## config.mk

```make
export PLATFORM = ihp-sg13g2
export DESIGN_NAME = serial_frame_receive
export DESIGN_NICKNAME = d
export VERILOG_FILES = /design/src/rtl/serial_frame_receive.sv
export SDC_FILE = /design/constraint.sdc
export NUM_CORES = 2
export LEC_CHECK = 0
export BUFFER_PORTS_ARGS = -buffer_cell sg13g2_buf_2
export CAP_MARGIN = 25
export CORE_UTILIZATION = 33
export CTS_CLUSTER_SIZE = 8
export DETAILED_ROUTE_END_ITERATION = 12
export PLACE_DENSITY = 0.48
export SLEW_MARGIN = 20
export SYNTH_ARGS = -nofsm -noshare
export SYNTH_HDL_FRONTEND = slang
export SYNTH_SLANG_ARGS = --single-unit
export TNS_END_PERCENT = 1
```

## constraint.sdc

```tcl
create_clock -name clk -period 2.6 [get_ports clk]
set_clock_uncertainty 0.15 [all_clocks]
set_input_delay 0.39 -clock clk [delete_from_list [all_inputs] [get_ports clk]]
set_output_delay 0.39 -clock clk [all_outputs]
set_load 0.01 [all_outputs]
```

## src/rtl/serial_frame_receive.sv

```systemverilog
// serial_frame_receive: frames a UART byte stream (SYNC, payload, optional
// XOR checksum) and publishes the payload only when a complete good frame
// has been received. Inter-byte timeouts and checksum mismatches drop the frame.
module serial_frame_receive #(
  parameter int unsigned PAYLOAD_BYTES  = 84,
  parameter logic [7:0]  SYNC_BYTE      = 8'hA5,
  parameter bit          CKSUM_EN       = 1'b1,
  parameter int unsigned TIMEOUT_CYCLES = 1000000
) (
  input  logic                       clk,
  input  logic                       rst_n,
  input  logic                       rx_valid,
  input  logic [7:0]                 rx_byte,
  output logic [8*PAYLOAD_BYTES-1:0] payload,
  output logic                       frame_valid,
  output logic                       cksum_err,
  output logic                       timeout_err,
  output logic [15:0]                good_cnt,
  output logic [7:0]                 err_cnt,
  output logic                       busy
);

  localparam int unsigned PW = 8 * PAYLOAD_BYTES;
  localparam int unsigned CW = 8;
  localparam int unsigned TW = $clog2(TIMEOUT_CYCLES + 1);

  typedef enum logic [1:0] {
    S_HUNT    = 2'd0,
    S_PAYLOAD = 2'd1,
    S_CKSUM   = 2'd2
  } state_e;

  state_e          state_q, state_d;
  logic [PW-1:0]   shadow_q, shadow_d;
  logic [PW-1:0]   payload_q, payload_d;
  logic [CW-1:0]   cnt_q, cnt_d;
  logic [7:0]      acc_q, acc_d;
  logic [TW-1:0]   timer_q, timer_d;
  logic            frame_valid_q, frame_valid_d;
  logic            cksum_err_q, cksum_err_d;
  logic            timeout_err_q, timeout_err_d;
  logic [15:0]     good_cnt_q, good_cnt_d;
  logic [7:0]      err_cnt_q, err_cnt_d;
  logic            busy_q, busy_d;

  logic [PW-1:0]   shifted_c;
  logic            last_byte_c;
  logic            expired_c;
  logic            commit_c;
  logic            drop_c;

  // Shift helper: newest byte enters at the LSB, oldest falls off the MSB end.
  always_comb begin
    shifted_c   = PW'({shadow_q, rx_byte});
    last_byte_c = (cnt_q == CW'(PAYLOAD_BYTES - 1));
    expired_c   = (timer_q == TW'(TIMEOUT_CYCLES - 1));
  end

  // Next-state and output logic; a received byte always wins over timer expiry.
  always_comb begin
    state_d       = state_q;
    shadow_d      = shadow_q;
    payload_d     = payload_q;
    cnt_d         = cnt_q;
    acc_d         = acc_q;
    timer_d       = timer_q;
    frame_valid_d = 1'b0;
    cksum_err_d   = 1'b0;
    timeout_err_d = 1'b0;
    good_cnt_d    = good_cnt_q;
    err_cnt_d     = err_cnt_q;
    commit_c      = 1'b0;
    drop_c        = 1'b0;

    unique case (state_q)
      S_HUNT: begin
        if (rx_valid && (rx_byte == SYNC_BYTE)) begin
          state_d  = S_PAYLOAD;
          shadow_d = '0;
          cnt_d    = '0;
          acc_d    = '0;
          timer_d  = '0;
        end
      end

      S_PAYLOAD: begin
        if (rx_valid) begin
          shadow_d = shifted_c;
          acc_d    = acc_q ^ rx_byte;
          cnt_d    = cnt_q + CW'(1);
          timer_d  = '0;
          if (last_byte_c) begin
            if (CKSUM_EN) begin
              state_d = S_CKSUM;
            end else begin
              payload_d = shifted_c;
              commit_c  = 1'b1;
            end
          end
        end else if (expired_c) begin
          timeout_err_d = 1'b1;
          drop_c        = 1'b1;
        end else begin
          timer_d = timer_q + TW'(1);
        end
      end

      S_CKSUM: begin
        if (rx_valid) begin
          timer_d = '0;
          if (rx_byte == acc_q) begin
            payload_d = shadow_q;
            commit_c  = 1'b1;
          end else begin
            cksum_err_d = 1'b1;
            drop_c      = 1'b1;
          end
        end else if (expired_c) begin
          timeout_err_d = 1'b1;
          drop_c        = 1'b1;
        end else begin
          timer_d = timer_q + TW'(1);
        end
      end

      default: begin
        state_d = S_HUNT;
      end
    endcase

    if (commit_c) begin
      frame_valid_d = 1'b1;
      good_cnt_d    = good_cnt_q + 16'd1;
      state_d       = S_HUNT;
    end

    if (drop_c) begin
      if (err_cnt_q != 8'hFF) begin
        err_cnt_d = err_cnt_q + 8'd1;
      end
      state_d = S_HUNT;
    end

    busy_d = (state_d != S_HUNT);
  end

  // State and datapath registers; reset discards any partial frame.
  always_ff @(posedge clk or negedge rst_n) begin
    if (!rst_n) begin
      state_q       <= S_HUNT;
      shadow_q      <= '0;
      payload_q     <= '0;
      cnt_q         <= '0;
      acc_q         <= '0;
      timer_q       <= '0;
      frame_valid_q <= 1'b0;
      cksum_err_q   <= 1'b0;
      timeout_err_q <= 1'b0;
      good_cnt_q    <= '0;
      err_cnt_q     <= '0;
      busy_q        <= 1'b0;
    end else begin
      state_q       <= state_d;
      shadow_q      <= shadow_d;
      payload_q     <= payload_d;
      cnt_q         <= cnt_d;
      acc_q         <= acc_d;
      timer_q       <= timer_d;
      frame_valid_q <= frame_valid_d;
      cksum_err_q   <= cksum_err_d;
      timeout_err_q <= timeout_err_d;
      good_cnt_q    <= good_cnt_d;
      err_cnt_q     <= err_cnt_d;
      busy_q        <= busy_d;
    end
  end

  assign payload     = payload_q;
  assign frame_valid = frame_valid_q;
  assign cksum_err   = cksum_err_q;
  assign timeout_err = timeout_err_q;
  assign good_cnt    = good_cnt_q;
  assign err_cnt     = err_cnt_q;
  assign busy        = busy_q;

endmodule

```

# Word-level counts from Yosys, hierarchy flattened
# Index checks and enable logic that the tools add are counted.
dict set report word_totals {
  register_bits 1410
  in_bits 11
  output_inout_bits 700
  elab_cells 67
}
dict set report classes {
  addsub 4
  eq_ne 10
  n_mux 30
  bitwise 1
  n_reduce_logical 10
}
# op count
set op_table {}
lappend op_table {{672-bit two-way mux} 2}
lappend op_table {{672-bit case mux with 2 select lines} 1}
lappend op_table {{20-bit two-way mux} 3}
lappend op_table {{20-bit case mux with 2 select lines} 1}
lappend op_table {{8-bit case mux with 2 select lines} 2}
lappend op_table {{8-bit two-way mux} 3}
lappend op_table {{20-bit by 1-bit adder with 20-bit output, second input constant} 1}
lappend op_table {{20-bit == test, second input constant} 1}
lappend op_table {{16-bit by 1-bit adder with 16-bit output, second input constant} 1}
lappend op_table {{8-bit by 1-bit adder with 8-bit output, second input constant} 2}
lappend op_table {{1-bit two-way mux} 11}
lappend op_table {{2-bit two-way mux} 5}
lappend op_table {{3-bit AND reduction} 3}
lappend op_table {{8-bit by 7-bit == test with 1-bit output, second input constant} 1}
lappend op_table {{8-bit == test} 1}
lappend op_table {{8-bit == test, second input constant} 1}
lappend op_table {{8-bit inequality test, second input constant} 1}
lappend op_table {{8-bit bitwise XOR} 1}
lappend op_table {{2-bit case mux with 3 select lines} 1}
lappend op_table {{2-bit nonzero test} 3}
lappend op_table {{2-bit inequality test, second input constant} 2}
lappend op_table {{3-bit inequality test, second input constant} 1}
lappend op_table {{2-bit by 1-bit == test with 1-bit output, second input constant} 1}
lappend op_table {{2-bit == test, second input constant} 1}
lappend op_table {{5 further kinds} 5}

# Longest topological paths before layout
dict set report logic_depth {
  word_depth 7
  ltp_mapped 11
  mapped_depth_nobuf 5
}

# Worst setup path after synthesis
# Ideal clock, no wire load.
dict set report synth_path {
  path_type {input-to-reg}
  from {input rx_byte[2]}
  to {register payload_q[163] (netlist: payload[163])}
  setup_ns 0.122
  arrival_ns 1.365
  t_required_ns 2.328
  setup_slack_ns 0.963
  path_stages 10
  path_buffers 6
  path_cell_list {buf_4 > xnor2_1 > nand4_1 > buf_2 > nor3_1 > buf_2 > buf_8 > buf_8 > buf_8 > mux2_1}
}
dict set report synth_between {
  elab_chain_cells 2
}
# item line
set synth_lines {}
lappend synth_lines {{from (decl)} 13} ;# input logic [7:0] rx_byte,
lappend synth_lines {{8-bit == test} 111} ;# if (rx_byte == acc_q) begin
lappend synth_lines {{3-bit AND reduction (no line)} --}
lappend synth_lines {{to (signal assigned)} 165} ;# payload_q <= payload_d;
lappend synth_lines {{to (decl)} 35} ;# logic [PW-1:0] payload_q, payload_d;
# No other way between the ends.
# A chain may end at the register's enable or synchronous reset.

# Worst setup path in the final report
dict set report layout_path {
  from {input rx_byte[5]}
  to {register payload_q[114] (netlist: payload[114])}
}
# The elaborated chain is that of the path after synthesis.

==> impl_metrics.json <==
{
  "outcome": "complete, but fails checks",
  "violations": "max-fanout violations",
  "yosysWarnings": 1,
  "avgViaCountPerCell": 6.15,
  "synthCells": 4761,
  "die_area_mm2": 0.357,
  "worstPathRequired_ps": 2770,
  "tap_cells": 0,
  "wl_metal2_um": 126000,
  "die_x_um": 598,
  "wl_per_cell_um": 37.5,
  "design.portCount": 711,
  "metal3_length_um": 102000,
  "synth_top_area_cell": "dfrbpq_1",
  "core_area_mm2": 0.314,
  "grt_pass1_vias": 40700,
  "cp_data_arrival_time_ps": 2700,
  "slew_headroom_pct": 83.1,
  "ys_ff_latch": 1410,
  "vias": 37900,
  "cts.sinks": 1410,
  "syn-num-nets": 4772,
  "cp-start-kind": "input port",
  "placed_cells": 5909,
  "area_growth_pct": 19.1,
  "p_comb_share_pct": 1.7,
  "worstPathMaxFanout": 8,
  "grt_overflow": 0,
  "cts_made_buffers": 226,
  "netlist.area_leader.share_pct": 66.1,
  "power_switching_mw": 7.49,
  "synth_area_leaders": "dfrbpq_1 (66%), mux2_1 (12%), o21ai_1 (6.1%)",
  "start_util_pct": 33.2,
  "power.leakage_nw": 12700,
  "path_class": "in2reg",
  "synth_most_common_cell": "dfrbpq_1",
  "ys_seq_area_share_pct": 66.1,
  "finalNonFillerCells": 6160,
  "rows": 148,
  "avgSynthCellArea_um2": 21.9,
  "grt_max_degree": 17,
  "dr.pass1.iters": 5,
  "dp_hpwl_um": 181000,
  "synthFlopType": "dfrbpq_1",
  "detail-route-antenna-nets": 0,
  "routabilityCongestion": 0.548,
  "finalCritPeriodShare_pct": 97.3,
  "fin_ws_ps": 71.2,
  "drive_above_1_share_pct": 17.9,
  "syn_area_mm2": 0.104,
  "yosys-top-cells-count": "dfrbpq_1 (1410), o21ai_1 (703), nand3_1 (699)",
  "antenna_cells": 0,
  "layout_min_cycle_time_ps": 2530,
  "sw_frac_of_total_pct": 14.7,
  "finalMaxSlewViolations": 0,
  "max_freq_mhz": 395,
  "route.detailed.drc": 0,
  "cts-resized-gates": 0,
  "drv_fanout": 1,
  "post-cts-setup-buffer-count": 0,
  "die_h_um": 598,
  "wirelength_um": 231000,
  "internal_power_mw": 43.4,
  "drtIter0Drc": 1712,
  "rsz0062_at_grt": "no",
  "power_density_mw_per_mm2": 409,
  "cts_max_level": 5,
  "tightest_slew_ps": 424,
  "final_util_pct": 39.6,
  "power_mw": 50.9,
  "pwr-share-clk_pct": 39.9,
  "post_dp_cell_area_mm2": 0.113,
  "hp-class": "reg2reg",
  "fin_area_mm2": 0.124,
  "ir_worst_vdd_mv": 5.55,
  "nNetsFinal": 6157,
  "top_layer_used": "Metal5",
  "finalSetupViolations": 0,
  "wl_metal4_um": 2690,
  "clkTransAtPathRegs_ps": 20,
  "finalHoldViolations": 0,
  "clockBufferDepth": 4,
  "dpl_worst_slack_ps": -74.2,
  "cp-end-kind": "flop",
  "synthDistinctLibCells": 31,
  "clk_latency_ps": 450,
  "cts_root_buffer": "buf_16",
  "fin_tns_setup_ps": 0,
  "io_buffers": 710,
  "track_usage_pct": 8.10,
  "grt_pass1_wl_um": 336000,
  "antenna_found_initial": 0,
  "cts_tree": "done",
  "pwr-share-seq_pct": 58.4,
  "drv_cap": 0,
  "fin_hold_ws_ps": 135
}
## worst max-delay path, cell delays in order
cell	delay, ps
dlygate4sd3_1	360
buf_2	100
xnor2_1	80
nand4_1	240
nor3_1	420
buf_4	290
buf_2	190
buf_2	120
buf_1	210
buf_8	140
mux2_1	150
## cells in the final DEF (no fill, tap or decap), drive strengths merged
cell         Yosys  layout
a21oi           11      11
a221oi           4       4
or3              1       1
xnor2           23      23
buf            373    1763
o21ai          703     703
inv            676     676
nor4            17      17
a21o            17      17
xor2            12      12
dlygate4sd3      0       9
and2             7       7
nand3b           3       3
dfrbpq        1410    1410
nand2           44      44
or4              5       5
nor3            10      10
nand2b           9       9
nor2b            4       4
or2              4       4
mux2           675     675
nor2            21      21
and4             7       7
nand4           17      17
and3             9       9
nand3          699     699
## path summary, 6_finish.rpt
path / startpoint / endpoint / slack (ps) / depth (start not counted)
max in group asynchronous: rst_n / shadow_q[190] / 1220 / 7
worst min-delay path: good_cnt[15] / good_cnt[15] / 130 / 1
worst min register to register: good_cnt[15] / good_cnt[15] / 130 / 1
worst max-delay path: rx_byte[5] / payload[114] / 70 / 11
min in group asynchronous: rst_n / shadow_q[458] / 340 / 2
worst max register to register: acc_q[1] / payload[114] / 230 / 9
## logic make-up (layout without fill, tap and decap cells)
family          after synthesis  in the layout  share of synthesized area (%)
simple gates                857            857                           7.53
buf+inv                    1049           2448                           7.70
flops                      1410           1410                           66.1
compound gates              735            735                           6.47
xor+xnor                     35             35                          0.486
mux                         675            675                           11.7
## power by group through the flow
stage,Sequential (mW),Combinational [mW],Clock (mW)
after floorplan,29.9,0.369,0
after global placement,30.0,0.855,0
after detailed placement,30.0,0.864,0
after CTS,29.8,0.874,20.5
after global routing,29.8,0.964,21.3
final,29.8,0.865,20.3
## final cells by class
class / instances / area, um2
Fill cell: 18700 / 190000
Sequential cell: 1410 / 69100
Multi-Input combinational cell: 2302 / 27400
Timing Repair Buffer: 1530 / 13300
Clock buffer: 242 / 11000
Inverter: 676 / 3680
## sequential cells by signal, indices dropped and copies added (netlist names)
signal / cells
acc_q: 8
payload: 672
state_q: 2
timeout_err: 1
cksum_err: 1
cnt_q: 8
timer_q: 20
err_cnt: 8
frame_valid: 1
busy: 1
good_cnt: 16
shadow_q: 672
## layer usage
metal,track usage [%],vias to the layer above
Metal4,0.111,2
Metal5,0,-
Metal1,-,20000
Metal3,13.1,251
Metal2,19.8,17700
## what timing repair did
action                     in CTS  in global routing
setup endpoints to repair       0                  0
hold buffers                    9                  0
hold endpoints to repair       17                  0
Power figures use the tool's default switching activity.
